===== src/rtl/sdr_16_rd_capture_pkg.sv =====
// Shared encodings for the 16-bit SDR controller: SDRAM commands, burst types,
// CAS latency codes and the read-capture beat-assembler states.
package sdr_16_pkg;

   // {ras_n, cas_n, we_n}
   localparam logic [2:0] CMD_NOP = 3'b111;
   localparam logic [2:0] CMD_ACT = 3'b011;
   localparam logic [2:0] CMD_RD  = 3'b101;
   localparam logic [2:0] CMD_WR  = 3'b100;
   localparam logic [2:0] CMD_PCH = 3'b010;
   localparam logic [2:0] CMD_RFR = 3'b001;
   localparam logic [2:0] CMD_LMR = 3'b000;

   localparam logic [1:0] BTE_LINEAR = 2'b00;
   localparam logic [1:0] BTE_BEAT4  = 2'b01;
   localparam logic [1:0] BTE_BEAT8  = 2'b10;
   localparam logic [1:0] BTE_BEAT16 = 2'b11;

   localparam logic [2:0] CL_2 = 3'b010;
   localparam logic [2:0] CL_3 = 3'b011;

   typedef enum logic [1:0] {
      ST_IDLE = 2'd0,
      ST_B0   = 2'd1,
      ST_B1   = 2'd2
   } asm_state_t;

   function automatic logic [2:0] cl_code(input int cl);
      return (cl == 3) ? CL_3 : CL_2;
   endfunction

endpackage


===== src/rtl/sdr_16_rd_capture_if.sv =====
// Read-capture bus: command strobe and DQ in, packed 32-bit words out with valid/ready.
interface sdr_16_rd_capture_if;
   logic        cmd_read;
   logic [15:0] dq_i;
   logic [31:0] dat_o;
   logic        valid_o;
   logic        ready_i;
   logic        ovf_o;
   logic        busy_o;

   modport master (
      output cmd_read, dq_i, ready_i,
      input  dat_o, valid_o, ovf_o, busy_o
   );

   modport slave (
      input  cmd_read, dq_i, ready_i,
      output dat_o, valid_o, ovf_o, busy_o
   );
endinterface


===== src/rtl/sdr_16_rd_fifo.sv =====
// Synchronous FIFO, depth 2**aw, with a registered head word on pop_dat.
// Latency: push to !empty 1 cycle. Backpressure: push when full is dropped unless a pop frees a slot.
// Pop while empty is ignored.
module sdr_16_rd_fifo #(
   parameter int dw = 32,
   parameter int aw = 2
) (
   input  logic          clk,
   input  logic          rst,
   input  logic          push,
   input  logic [dw-1:0] push_dat,
   input  logic          pop,
   output logic [dw-1:0] pop_dat,
   output logic          full,
   output logic          empty
);
   localparam logic [aw:0] PTR_ONE = {{aw{1'b0}}, 1'b1};

   logic [dw-1:0] mem [2**aw];
   logic [aw:0]   wr_ptr;
   logic [aw:0]   rd_ptr;
   logic [aw:0]   rd_nxt;
   logic [dw-1:0] head_nxt;
   logic          push_ok;
   logic          pop_ok;

   assign empty   = (wr_ptr == rd_ptr);
   assign full    = (wr_ptr[aw] != rd_ptr[aw]) && (wr_ptr[aw-1:0] == rd_ptr[aw-1:0]);
   assign pop_ok  = pop && !empty;
   assign push_ok = push && (!full || pop_ok);

   // Head after this edge: a word written into the slot that becomes head bypasses the array.
   always_comb begin
      rd_nxt   = rd_ptr + {{aw{1'b0}}, pop_ok};
      head_nxt = mem[rd_nxt[aw-1:0]];
      if (push_ok && (wr_ptr[aw-1:0] == rd_nxt[aw-1:0])) begin
         head_nxt = push_dat;
      end
   end

   always_ff @(posedge clk or posedge rst) begin
      if (rst) begin
         wr_ptr  <= '0;
         rd_ptr  <= '0;
         pop_dat <= '0;
      end else begin
         if (push_ok) begin
            wr_ptr <= wr_ptr + PTR_ONE;
         end
         rd_ptr  <= rd_nxt;
         pop_dat <= head_nxt;
      end
   end

   always_ff @(posedge clk) begin
      if (push_ok) begin
         mem[wr_ptr[aw-1:0]] <= push_dat;
      end
   end
endmodule


===== src/rtl/sdr_16_rd_capture.sv =====
// SDR read capture: tracks reads through CAS latency, packs two 16-bit beats into a word.
// Latency: cmd_read at T -> valid_o at T+3+cl (+1 with SDR_RD_CAPTURE_INREG_EN, which registers dq_i).
// Backpressure: ready_i pops the FIFO; a word arriving with the FIFO full and no pop is dropped, ovf_o sticks.
module sdr_16_rd_capture
   import sdr_16_pkg::*;
#(
   parameter int cl      = 2,
   parameter int fifo_aw = 2
) (
   input logic                sdram_clk,
   input logic                sdram_rst,
   sdr_16_rd_capture_if.slave bus
);
   logic [15:0] dq_s;

`ifdef SDR_RD_CAPTURE_INREG_EN
   localparam int D = 1;
   logic [15:0] dq_r;

   always_ff @(posedge sdram_clk or posedge sdram_rst) begin
      if (sdram_rst) begin
         dq_r <= '0;
      end else begin
         dq_r <= bus.dq_i;
      end
   end
   assign dq_s = dq_r;
`else
   localparam int D = 0;
   assign dq_s = bus.dq_i;
`endif

   // One slot for the controller's registered cmd output, then CAS latency, then the input flop.
   localparam int PIPE_LEN = 1 + cl + D;

   logic [PIPE_LEN-1:0] pipe;
   logic                tail;
   asm_state_t          state;
   logic [15:0]         hi;
   logic                push;
   logic                pop;
   logic                full;
   logic                empty;

   assign tail = pipe[PIPE_LEN-1];

   always_ff @(posedge sdram_clk or posedge sdram_rst) begin
      if (sdram_rst) begin
         pipe <= '0;
      end else begin
         pipe <= {pipe[PIPE_LEN-2:0], bus.cmd_read};
      end
   end

   always_ff @(posedge sdram_clk or posedge sdram_rst) begin
      if (sdram_rst) begin
         state <= ST_IDLE;
         hi    <= '0;
      end else begin
         case (state)
            ST_IDLE: begin
               if (tail) begin
                  hi    <= dq_s;
                  state <= ST_B0;
               end
            end
            ST_B0: begin
               state <= ST_B1;
            end
            ST_B1: begin
               if (tail) begin
                  hi    <= dq_s;
                  state <= ST_B0;
               end else begin
                  state <= ST_IDLE;
               end
            end
            default: state <= ST_IDLE;
         endcase
      end
   end

   // The second beat goes straight into the FIFO on the edge that samples it.
   assign push = (state == ST_B0);
   assign pop  = !empty && bus.ready_i;

   sdr_16_rd_fifo #(
      .dw(32),
      .aw(fifo_aw)
   ) u_fifo (
      .clk      (sdram_clk),
      .rst      (sdram_rst),
      .push     (push),
      .push_dat ({hi, dq_s}),
      .pop      (pop),
      .pop_dat  (bus.dat_o),
      .full     (full),
      .empty    (empty)
   );

   always_ff @(posedge sdram_clk or posedge sdram_rst) begin
      if (sdram_rst) begin
         bus.ovf_o <= 1'b0;
      end else if (push && full && !pop) begin
         bus.ovf_o <= 1'b1;
      end
   end

   assign bus.valid_o = !empty;
   assign bus.busy_o  = (|pipe) || (state != ST_IDLE);

   // Reads issued one cycle apart would land a new first beat on top of an unfinished word.
   a_no_overlap: assert property (@(posedge sdram_clk) disable iff (sdram_rst)
      !(tail && (state == ST_B0)));
endmodule


===== src/flat_wrapper.sv =====
// flat-port wrapper written by rule: the top's interface ports become plain ports
module sdr_16_rd_capture_flat import sdr_16_pkg::*;
#(
   parameter int cl      = 2,
   parameter int fifo_aw = 2
)
  (sdram_clk, sdram_rst, bus_cmd_read, bus_dq_i, bus_ready_i, bus_dat_o, bus_valid_o, bus_ovf_o, bus_busy_o);
  sdr_16_rd_capture_if bus_i ();
  input logic sdram_clk;
  input logic sdram_rst;
  input wire logic [$bits(bus_i.cmd_read)-1:0] bus_cmd_read;
  input wire logic [$bits(bus_i.dq_i)-1:0] bus_dq_i;
  input wire logic [$bits(bus_i.ready_i)-1:0] bus_ready_i;
  output wire logic [$bits(bus_i.dat_o)-1:0] bus_dat_o;
  output wire logic [$bits(bus_i.valid_o)-1:0] bus_valid_o;
  output wire logic [$bits(bus_i.ovf_o)-1:0] bus_ovf_o;
  output wire logic [$bits(bus_i.busy_o)-1:0] bus_busy_o;
  assign bus_i.cmd_read = bus_cmd_read;
  assign bus_i.dq_i = bus_dq_i;
  assign bus_i.ready_i = bus_ready_i;
  assign bus_dat_o = bus_i.dat_o;
  assign bus_valid_o = bus_i.valid_o;
  assign bus_ovf_o = bus_i.ovf_o;
  assign bus_busy_o = bus_i.busy_o;
  sdr_16_rd_capture #(.cl(cl), .fifo_aw(fifo_aw)) u_core (.sdram_clk(sdram_clk), .sdram_rst(sdram_rst), .bus(bus_i));
endmodule

===== config.mk =====
export PLATFORM = ihp-sg13g2
export DESIGN_NAME = sdr_16_rd_capture_flat
export DESIGN_NICKNAME = d
export VERILOG_FILES = /design/src/rtl/sdr_16_rd_capture_pkg.sv /design/src/rtl/sdr_16_rd_capture_if.sv /design/src/rtl/sdr_16_rd_fifo.sv /design/src/rtl/sdr_16_rd_capture.sv /design/src/flat_wrapper.sv
export SDC_FILE = /design/constraint.sdc
export NUM_CORES = 1
export LEC_CHECK = 0
export ABC_CLOCK_PERIOD_IN_PS = 1900
export BUFFER_PORTS_ARGS = -buffer_cell sg13g2_buf_4
export CORE_ASPECT_RATIO = 1.2
export CORE_UTILIZATION = 55
export CTS_CLUSTER_DIAMETER = 80
export DETAILED_ROUTE_END_ITERATION = 6
export GPL_TIMING_DRIVEN = 0
export PLACE_DENSITY = 0.78
export SLEW_MARGIN = 25
export SYNTH_ARGS = -nofsm -noshare
export SYNTH_HDL_FRONTEND = slang
export SYNTH_HIERARCHICAL = 1
export SYNTH_SLANG_ARGS = --single-unit

===== constraint.sdc =====
create_clock -name sdram_clk -period 1.9 [get_ports sdram_clk]
set_clock_uncertainty 0.15 [all_clocks]
set_input_delay 0.19 -clock sdram_clk [delete_from_list [all_inputs] [get_ports sdram_clk]]
set_output_delay 0.19 -clock sdram_clk [all_outputs]
set_load 0.02 [all_outputs]

Word-level counts from Yosys, hierarchy flattened
Memory sizes are Yosys's and may differ from the RTL's. A register that Yosys moved wholly into a read port is not among the register bits.
Cells that the tools add are included.
- register bits: 28
- memory bits (writable): 128
- bits of input ports: 20
- output and inout port bits: 35
- word-level logic and storage cells: 36
- memories kept: 1
- add/sub/neg operators: 2
- equality and inequality tests: 6
- mux-type cells: 5
- reduce and logical (&&, ||, !) cells: 16
- memory list (memory ; words ; bits a word ; rd ports ; clocked after memory_dff ; wr ports ; line ; RTL):
    u_core.u_fifo.mem ; 4 ; 32 ; 1 ; 1 ; 1 ; sdr_16_rd_fifo.sv:19 ; logic [dw-1:0] mem [2**aw];
- operators by type and width (cell ; count):
    logical AND 1 bit ; 6
    one-hot mux 2 bit (3 select lines) ; 1
    adder 3 x 1 -> 3 bit ; 1
    adder 3 x 1 -> 3 bit, second input constant ; 1
    == test 3 bit ; 1
    zero test 1 bit ; 3
    two-way mux 1 bit ; 3
    OR reduction 3 bit ; 1
    == test 2 x 1 -> 1 bit, second input constant ; 1
    == test 2 bit ; 1
    == test 2 bit, second input constant ; 1
    zero test 2 bit ; 1
    logical OR 1 bit ; 2
    two-way mux 2 bit ; 1
    != test 2 x 1 -> 1 bit, second input constant ; 1
    AND reduction 2 bit ; 1
    nonzero test 2 bit ; 1
    OR reduction 2 bit ; 1
    != test 1 bit ; 1

Logic depth before layout (Yosys ltp)
Gate-level depths: netlist of run 1.
- word-level depth: 8
- depth in mapped cells: 16
- depth with buffers taken out: 9

Hierarchy
Netlist of run 1, hierarchy kept.
- by module, submodules not included (module ; times used ; cells an instance ; area an instance (sq um) ; sequential area each (sq um)):
    sdr_16_rd_fifo ; 1 ; 996 ; 17640.2 ; 8132.1
    sdr_16_rd_capture ; 1 ; 51 ; 1549.5 ; 1077.8

Least setup slack after synthesis of run 1
No wires, ideal clock.
- path type: reg2reg
- from: register u_core.u_fifo.wr_ptr[2]
- to: memory u_core.u_fifo.mem[0][16]
- library setup time: 0.122 ns
- arrival: 1.712 ns
- data required time: 1.628 ns
- slack: -0.084 ns
- cell stages (with the launch flop): 14
- path buffers: 5
- clock period less this slack: 1.984 ns
- path through: dfrbpq_1 > xnor2_1 > nand3b_1 > inv_2 > buf_8 > buf_16 > nor2b_1 > buf_2 > nor4_2 > nand2b_1 > or3_1 > buf_8 > buf_16 > mux2_1
- longest elaborated chain between the ends: 8
- elaborated cells on any way between the ends: 11
- classes of those cells: eq/ne (2); mux (2); reduce/logical (7)
- ends and longest elaborated chain (item ; line ; RTL):
    from (decl) ; sdr_16_rd_fifo.sv:20 ; logic [aw:0] wr_ptr;
    from (signal assigned) ; sdr_16_rd_fifo.sv:48 ; wr_ptr <= wr_ptr + PTR_ONE;
    == test 3 bit ; sdr_16_rd_fifo.sv:27 ; assign empty = (wr_ptr == rd_ptr);
    named net u_core.empty ; sdr_16_rd_capture.sv:43 ; logic empty;
    zero test 1 bit ; sdr_16_rd_capture.sv:85 ; assign pop = !empty && bus.ready_i;
    logical AND 1 bit ; sdr_16_rd_capture.sv:85 ;
    named net u_core.pop ; sdr_16_rd_capture.sv:41 ; logic pop;
    logical AND 1 bit ; sdr_16_rd_fifo.sv:29 ; assign pop_ok = pop && !empty;
    logical OR 1 bit ; sdr_16_rd_fifo.sv:30 ; assign push_ok = push && (!full || pop_ok);
    logical AND 1 bit ; sdr_16_rd_fifo.sv:30 ;
    two-way mux 1 bit ; sdr_16_rd_fifo.sv:56 ; if (push_ok) begin
    two-way mux 1 bit (not written as such) ; sdr_16_rd_fifo.sv:57 ; mem[wr_ptr[aw-1:0]] <= push_dat;
    to (decl) ; sdr_16_rd_fifo.sv:19 ;
The timed path passes the listed nets, and every way through them passes these cells.

Final worst setup path of run 1
- from: register u_core.u_fifo.wr_ptr[2]
- to: register u_core.u_fifo.pop_dat[11], read port of u_core.u_fifo.mem
- longest elaborated chain between the ends: 5
- ends and longest elaborated chain (item ; line ; RTL):
    == test 3 bit ; sdr_16_rd_fifo.sv:27 ;
    named net u_core.empty ; sdr_16_rd_capture.sv:43 ;
    zero test 1 bit ; sdr_16_rd_capture.sv:85 ;
    logical AND 1 bit ; sdr_16_rd_capture.sv:85 ;
    named net u_core.pop ; sdr_16_rd_capture.sv:41 ;
    logical AND 1 bit ; sdr_16_rd_fifo.sv:29 ;
    adder 3 x 1 -> 3 bit ; sdr_16_rd_fifo.sv:34 ; rd_nxt = rd_ptr + {{aw{1'b0}}, pop_ok};
    to (decl) ; sdr_16_rd_fifo.sv:13 ; output logic [dw-1:0] pop_dat,
The timed path passes the listed nets, and every way through them passes these cells.
A chain may end at the register's enable or synchronous reset.

==> impl_metrics.toml, run 1 <==
[floorplan]
std_cell_rows = 53
io-pin-count = 55
initial_utilization_pct = 56.4
die_h_um = 240
taps = 0
fp.dieArea_sq_um = 49200
placeableCoreArea_sq_um = 34000
die_width_um = 206

[final_layout]
instances_no_fill = 1466
seqCellArea_sq_um = 9220
num-fill-cells = 1276
area_of_combinational_cells_with_multiple_inputs_sq_um = 8350
antennaDiodeCount = 0
layout-area-overhead-vs-synth_pct = 33.4
finish.net_count = 1484
post_route_cells_drive_above_1_share_pct = 19.6

[synth]
number_of_warnings_reported_in_the_yosys_synthesis_log = 5
post-synth-top-area-cell = "sg13g2_dfrbpq_1"
synth.most_common_cell = "sg13g2_dfrbpq_1"
post_synth_instance_area_sq_um = 19200
synth.avg_cell_area_sq_um = 18.3
yosys_register_bits = 188
post-synth-top-area-fraction_pct = 48.0
cell_types_with_the_highest_counts_after_synthesis = "188 x sg13g2_dfrbpq_1, 127 x sg13g2_o21ai_1, 109 x sg13g2_mux2_1, 70 x sg13g2_inv_1, 65 x sg13g2_a21o_1"
synthFlopType = "sg13g2_dfrbpq_1"
post_synth_main_area_contributors = "sg13g2_dfrbpq_1 48%, sg13g2_mux2_1 10%, sg13g2_o21ai_1 6.0%"
synth_cells = 1047
synth.yosys.seq_area_share_pct = 48.0
synth.lib_cells_used.distinct = 36

[clock_network]
cts_buffer_depth = 3
clock-root-buffer = "sg13g2_buf_8"
clock_tree.htree_level_count = 5
cts.clk_slew.worst_paths_ns = 0.03
cts_buffer_count = 49
clk-insertion-delay-late_ns = 0.38
cts_tree = "done"
cts_num_sinks = 188

[place]
place_worst_setup_slack_ns = -1.53
io_buffers = 54
finalWeightedCongestion = 0.485
dp_hpwl_um = 37500
place.detailed.instances = 1338

[sta]
timing_worst_slew_pin_value_ns = 0.286
finalWorstSetupSlack_ns = -0.263
max_slew_margin_pct = 88.6
final.setup.tns_ns = -26.35
slew_viol_final = 0
max_freq_ghz = 0.462
final_hold_viol_count = 0
rsz0062_at_grt = "true"
period_utilisation_layout_pct = 114
final.min_clock_period_ns = 2.16
pins_over_their_fanout_limit = 1
setup_viol = 160

[worst_setup_path]
timing.critical_path.cells = "xnor2_1 > nand3b_1 > inv_2 > buf_8 > buf_16 > nor2b_2 > buf_8 > inv_8 > mux2_1 > o21ai_1 > buf_4 > buf_8 > buf_8 > buf_8 > a221oi_1 > a22oi_1"
crit_start_category = "flip-flop"
crit_path_max_incr_delay_ns = 0.21
crit_required_ns = 1.98
worstRegToRegCells = 16
timing.setup.critical_path_class = "reg -> reg"
arrival_ns = 2.24
crit_path_frequent_cell = "sg13g2_buf_8"
end_kind = "flip-flop"
crit_path_max_fanout = 8
cpMaxStageDelayCell = "sg13g2_dfrbpq_2"
regToRegSetupSlack_ns = -0.26

[grt]
number_of_antenna_violations_at_the_first_check_in_global_routing = 0
grtUsageTotal_pct = 14.8
metal2_usage_pct = 37.4
grt_start_max_net_pins = 17
global_route.overflow_total = 0
busiest_layer = "Metal2"
first_global_vias = 10319
global_route_wire_length_before_repair_um = 80800
grtUsagemetal4_pct = 3.67
groute.layer.metal3.usage_pct = 20.4

[routing]
detailedRoute.firstPassIterationCount = 5
post-route-drc-count = 0
postRouteWirelength_um = 55700
routed_vias = 10669
initialDrtViolationCount = 1203
routed_via_density = 7.28
post_drt_wl_per_cell_um = 38.0
ant_nets = 0

[pwr]
leakagePower_nw = 793
clock_power_share_pct = 16.4
pwr_density_cell_nw_per_um2 = 898
p_seq_share_pct = 38.5
cell_internal_pwr_mw = 15.4
peakVddDrop_v = 0.0117
comb_pwr_share_pct = 45.1
net-switching-power_mw = 7.59
share_of_total_power_consumed_by_net_switching_pct = 33.0

[run_status]
violated_checks = "max-fanout violations, negative setup slack"
run_status = "complete, but fails checks"

[worst_hold_path]
timing.hold.worst.class = "in -> async"

[run]
count_of_max_cap_constraint_violations = 0
## area by class of cell
cell class	count	share of cell area, %
flip-flops and latches	188	36.0
multi-input cells	676	32.6
repair buffers	245	13.5
plain buffers	105	6.73
clock buffers	49	5.88
tie cells	128	3.63
inverters	71	1.57
clock inverters	4	0.0851
## cells by family (layout without fill, tap and decap cells)
kind of cell | after synthesis | count (layout) | synth area share [%]
AO/OA/AOI/OAI | 321 | 321 | 18.5
XOR/XNOR | 11 | 11 | 0.832
buffers and inverters | 182 | 474 | 9.10
flip-flops | 188 | 188 | 48.0
multiplexers | 117 | 117 | 11.2
other | 1 | 128 | 0.0378
AND/OR/NAND/NOR | 227 | 227 | 12.3
## metrics by stage
stage / utilization, % / total power, mW / hold WS (ns) / instance area, sq um
6_report: 75.2 / 23.0 / 0.0411 / 25600
3_5_place_dp: 63.8 / 17.1 / 0.0510 / 21700
5_1_grt: 75.2 / 23.8 / 0.0269 / 25600
4_1_cts: 75.1 / 22.4 / 0.00618 / 25600
3_3_place_gp: 61.5 / 16.3 / 0.0457 / 20900
2_1_floorplan: - / 13.9 / 0.0428 / 20100
## metal layers
metal	vias up	wire length, um
Metal5	-	335
Metal3	1013	21300
Metal4	54	9050
Metal2	4973	25000
Metal1	4629	-
## critical path, delay by kind of cell (launching register included)
family	cells	cell delay (ns)
buffers and inverters	9	0.72
AO/OA/AOI/OAI	3	0.43
AND/OR/NAND/NOR	2	0.25
flip-flops	1	0.21
XOR/XNOR	1	0.17
multiplexers	1	0.09
## worst paths after layout
path / startpoint / endpoint
min in group sdram_clk: u_core/pipe[0]$_DFF_PP0_ / u_core/pipe[1]$_DFF_PP0_
max in group asynchronous: sdram_rst / u_core/u_fifo/pop_dat[30]$_DFF_PP0_
max reg2reg: u_core/u_fifo/wr_ptr[2]$_DFFE_PP0P_ / u_core/u_fifo/pop_dat[11]$_DFF_PP0_
min reg2reg: u_core/pipe[0]$_DFF_PP0_ / u_core/pipe[1]$_DFF_PP0_
min: sdram_rst / u_core/pipe[2]$_DFF_PP0_
max: u_core/u_fifo/wr_ptr[2]$_DFFE_PP0P_ / u_core/u_fifo/pop_dat[11]$_DFF_PP0_
## sequential cells by signal, summed over array words and instances (netlist names)
signal,flops
u_core/pipe,3
u_core/u_fifo/mem,128
u_core/u_fifo/wr_ptr,3
u_core/hi,16
u_core/u_fifo/pop_dat,32
u_core/state,2
u_core/bus.ovf_o,1
u_core/u_fifo/rd_ptr,3
## power by group through the flow
stage | combinational (mW) | sequential, mW | clock, mW
final | 10.4 | 8.84 | 3.77
after floorplan | 5.24 | 8.64 | 0
after global routing | 10.9 | 8.97 | 3.94
after global placement | 7.55 | 8.72 | 0
after detailed placement | 8.31 | 8.77 | 0
after CTS | 9.90 | 8.77 | 3.75
## layout by cell type (no fill, tap or decap), types with 2 or more instances in the layout
cell	Yosys	routed
sg13g2_xor2_1	5	5
sg13g2_xnor2_1	6	6
sg13g2_mux2_1	109	109
sg13g2_mux2_2	7	7
sg13g2_nand2_2	0	30
sg13g2_dfrbpq_1	188	183
sg13g2_and4_1	31	31
sg13g2_dfrbpq_2	0	5
sg13g2_a21o_1	65	65
sg13g2_buf_1	63	145
sg13g2_or2_1	32	32
sg13g2_o21ai_1	127	127
sg13g2_a221oi_1	62	62
sg13g2_nor2b_1	6	5
sg13g2_a21oi_1	34	34
sg13g2_nand3b_1	3	3
sg13g2_dlygate4sd3_1	0	17
sg13g2_or4_1	32	32
sg13g2_nand2b_1	33	33
sg13g2_nand2_1	36	6
sg13g2_buf_8	13	78
sg13g2_a22oi_1	33	33
sg13g2_nor3_1	2	2
sg13g2_nor3_2	2	2
sg13g2_nor2_1	11	10
sg13g2_buf_2	24	45
sg13g2_buf_16	7	47
sg13g2_and2_1	33	32
sg13g2_tiehi	1	128
sg13g2_inv_1	70	73
sg13g2_buf_4	4	67
## what timing repair did
item / 4_1_cts / 5_1_grt
hold endpoints to repair: 97 / 0
endpoints found under the setup margin: 168 / 167
hold buffers: 17 / 0
setup buffers: 80 / 17
gates resized for setup: 228 / 26
pin swaps: 33 / 11
No activity file was read; power rests on OpenSTA's default activity.
==> run 2, diff against run 1 <==
--- a/config.mk
+++ b/config.mk
@@ -7,12 +7,14 @@
 export LEC_CHECK = 0
 export ABC_CLOCK_PERIOD_IN_PS = 1900
 export BUFFER_PORTS_ARGS = -buffer_cell sg13g2_buf_4
+export CELL_PAD_IN_SITES_DETAIL_PLACEMENT = 1
+export CELL_PAD_IN_SITES_GLOBAL_PLACEMENT = 1
 export CORE_ASPECT_RATIO = 1.2
-export CORE_UTILIZATION = 55
+export CORE_UTILIZATION = 46
 export CTS_CLUSTER_DIAMETER = 80
 export DETAILED_ROUTE_END_ITERATION = 6
 export GPL_TIMING_DRIVEN = 0
-export PLACE_DENSITY = 0.78
+export PLACE_DENSITY_LB_ADDON = 0.1
 export SLEW_MARGIN = 25
 export SYNTH_ARGS = -nofsm -noshare
 export SYNTH_HDL_FRONTEND = slang
==> impl_metrics.toml, run 2 (synthesis gave the netlist of run 1 again) <==
[clock_network]
cts_tree = "done"
clk-insertion-delay-late_ns = 0.38
cts_buffer_count = 49
cts.clk_slew.worst_paths_ns = 0.03
cts_buffer_depth = 3
cts_num_sinks = 188
clock_tree.htree_level_count = 5
clock-root-buffer = "sg13g2_buf_8"

[final_layout]
layout.cells.most_common = "sg13g2_dfrbpq_1"
antennaDiodeCount = 0
fin_util_pct = 65.9
instances_no_fill = 1498
layout.cells.most_common_list = "183 x sg13g2_dfrbpq_1, 142 x sg13g2_buf_1, 128 x sg13g2_tiehi"
max_ffs_per_register = 128
post_route_cells_drive_above_1_share_pct = 21.8
finish.net_count = 1516
layout-area-overhead-vs-synth_pct = 39.8
layout.cell_area.non_filler_sq_um = 26800

[sta]
timing_worst_slew_pin_value_ns = 0.363
period_utilisation_layout_pct = 115
max_slew_margin_pct = 85.5
slew_viol_final = 0
pins_over_their_fanout_limit = 1
holdWs_ns = 0.0671
final_hold_viol_count = 0
rsz0062_at_grt = "true"
max_freq_ghz = 0.457
final.min_clock_period_ns = 2.19
finalWorstSetupSlack_ns = -0.286
final.setup.tns_ns = -22.35
setup_viol = 162

[routing]
routed_via_density = 7.27
post-route-drc-count = 0
postRouteWirelength_um = 65700
detailedRoute.firstPassIterationCount = 5
initialDrtViolationCount = 1164
routed_vias = 10885
post_drt_wl_per_cell_um = 43.9
ant_nets = 0

[worst_hold_path]
timing.hold.worst.class = "reg -> reg"

[pwr]
peakVddDrop_v = 0.00888
post-layout-total-power_mw = 24.1
pwr_density_cell_nw_per_um2 = 898
leakagePower_nw = 967

[floorplan]
initial_utilization_pct = 47.1
placeableCoreArea_sq_um = 40700
io-pin-count = 55
taps = 0
std_cell_rows = 58
die_width_um = 221
fp.dieArea_sq_um = 57300
die_h_um = 259

[run_status]
violated_checks = "max-fanout violations, negative setup slack"
run_status = "complete, but fails checks"

[place]
io_buffers = 54
place.detailed.instances = 1339
finalWeightedCongestion = 0.486
place_worst_setup_slack_ns = -1.66
placed_cell_area_sq_um = 21700
dp_hpwl_um = 42200

[grt]
grtUsageTotal_pct = 13.9
grt_start_max_net_pins = 17
grtUsagemetal4_pct = 1.72
global_route_wire_length_before_repair_um = 86700
global_route.overflow_total = 0
busiest_layer = "Metal2"
first_global_vias = 10273
groute.layer.metal3.usage_pct = 19.2
metal2_usage_pct = 36.7
number_of_antenna_violations_at_the_first_check_in_global_routing = 0

[worst_setup_path]
timing.critical_path.cells = "buf_8 > xnor2_1 > nand3b_1 > inv_2 > buf_8 > buf_16 > nor2b_2 > buf_8 > inv_8 > mux2_1 > o21ai_1 > buf_4 > and2_2 > buf_8 > buf_16 > buf_1 > buf_8 > a22oi_1"
crit_required_ns = 2.00
crit_path_frequent_cell = "sg13g2_buf_8"
crit_start_category = "flip-flop"
end_kind = "flip-flop"
crit_path_max_fanout = 6
arrival_ns = 2.28
crit_path_max_incr_delay_ns = 0.19
timing.setup.critical_path_class = "reg -> reg"
cpMaxStageDelayCell = "sg13g2_dfrbpq_2"

[run]
count_of_max_cap_constraint_violations = 0
==> run 2: worst max-delay path, delay by kind of cell, from the launching register on <==
kind	cells	cell delay, ns
AO/OA/AOI/OAI	2	0.19
XOR/XNOR	1	0.11
multiplexers	1	0.12
AND/OR/NAND/NOR	3	0.33
flip-flops	1	0.19
buffers and inverters	11	0.95
==> run 2: final timing paths <==
path | end | depth (start not counted) | startpoint | slack [ns]
max | u_core/u_fifo/pop_dat[17]$_DFF_PP0_ | 18 | u_core/u_fifo/wr_ptr[1]$_DFFE_PP0P_ | -0.29
min | u_core/pipe[2]$_DFF_PP0_ | 0 | u_core/pipe[1]$_DFF_PP0_ | 0.07
max reg2reg | u_core/u_fifo/pop_dat[17]$_DFF_PP0_ | 18 | u_core/u_fifo/wr_ptr[1]$_DFFE_PP0P_ | -0.29
min reg2reg | u_core/pipe[2]$_DFF_PP0_ | 0 | u_core/pipe[1]$_DFF_PP0_ | 0.07
max in group asynchronous | u_core/hi[15]$_DFFE_PP0P_ | 6 | sdram_rst | 0.68
min in group asynchronous | u_core/u_fifo/pop_dat[31]$_DFF_PP0_ | 3 | sdram_rst | 0.11
==> run 2: cell type report <==
cell class              instances  area (sq um)
plain buffers                 105          1930
clock buffers                  49          1500
clock inverters                 4          21.8
fillers                      2416         13900
inverters                      71           401
multi-input cells             676          8360
flip-flops and latches        188          9220
tie cells                     128           929
repair buffers                277          4460
==> run 2: routing by layer <==
metal	share of wire (%)	routed length [um]	vias up
Metal1	-	-	4711
Metal2	49	32500	5309
Metal3	37	24300	849
Metal4	13	8760	16
Metal5	0.22	146	-
==> run 2: power by group <==
group / internal [mW] / switching [mW]
Combinational: 5.52 / 5.83
Sequential: 7.92 / 0.954
Clock: 2.51 / 1.36
Total: 15.9 / 8.14
==> run 2: what timing repair did <==
item,in CTS,in global routing
setup buffers,87,40
hold buffers,17,0
pin swaps,28,37
setup endpoints to repair,168,166
hold endpoints to repair,97,0
gates resized for setup,249,100
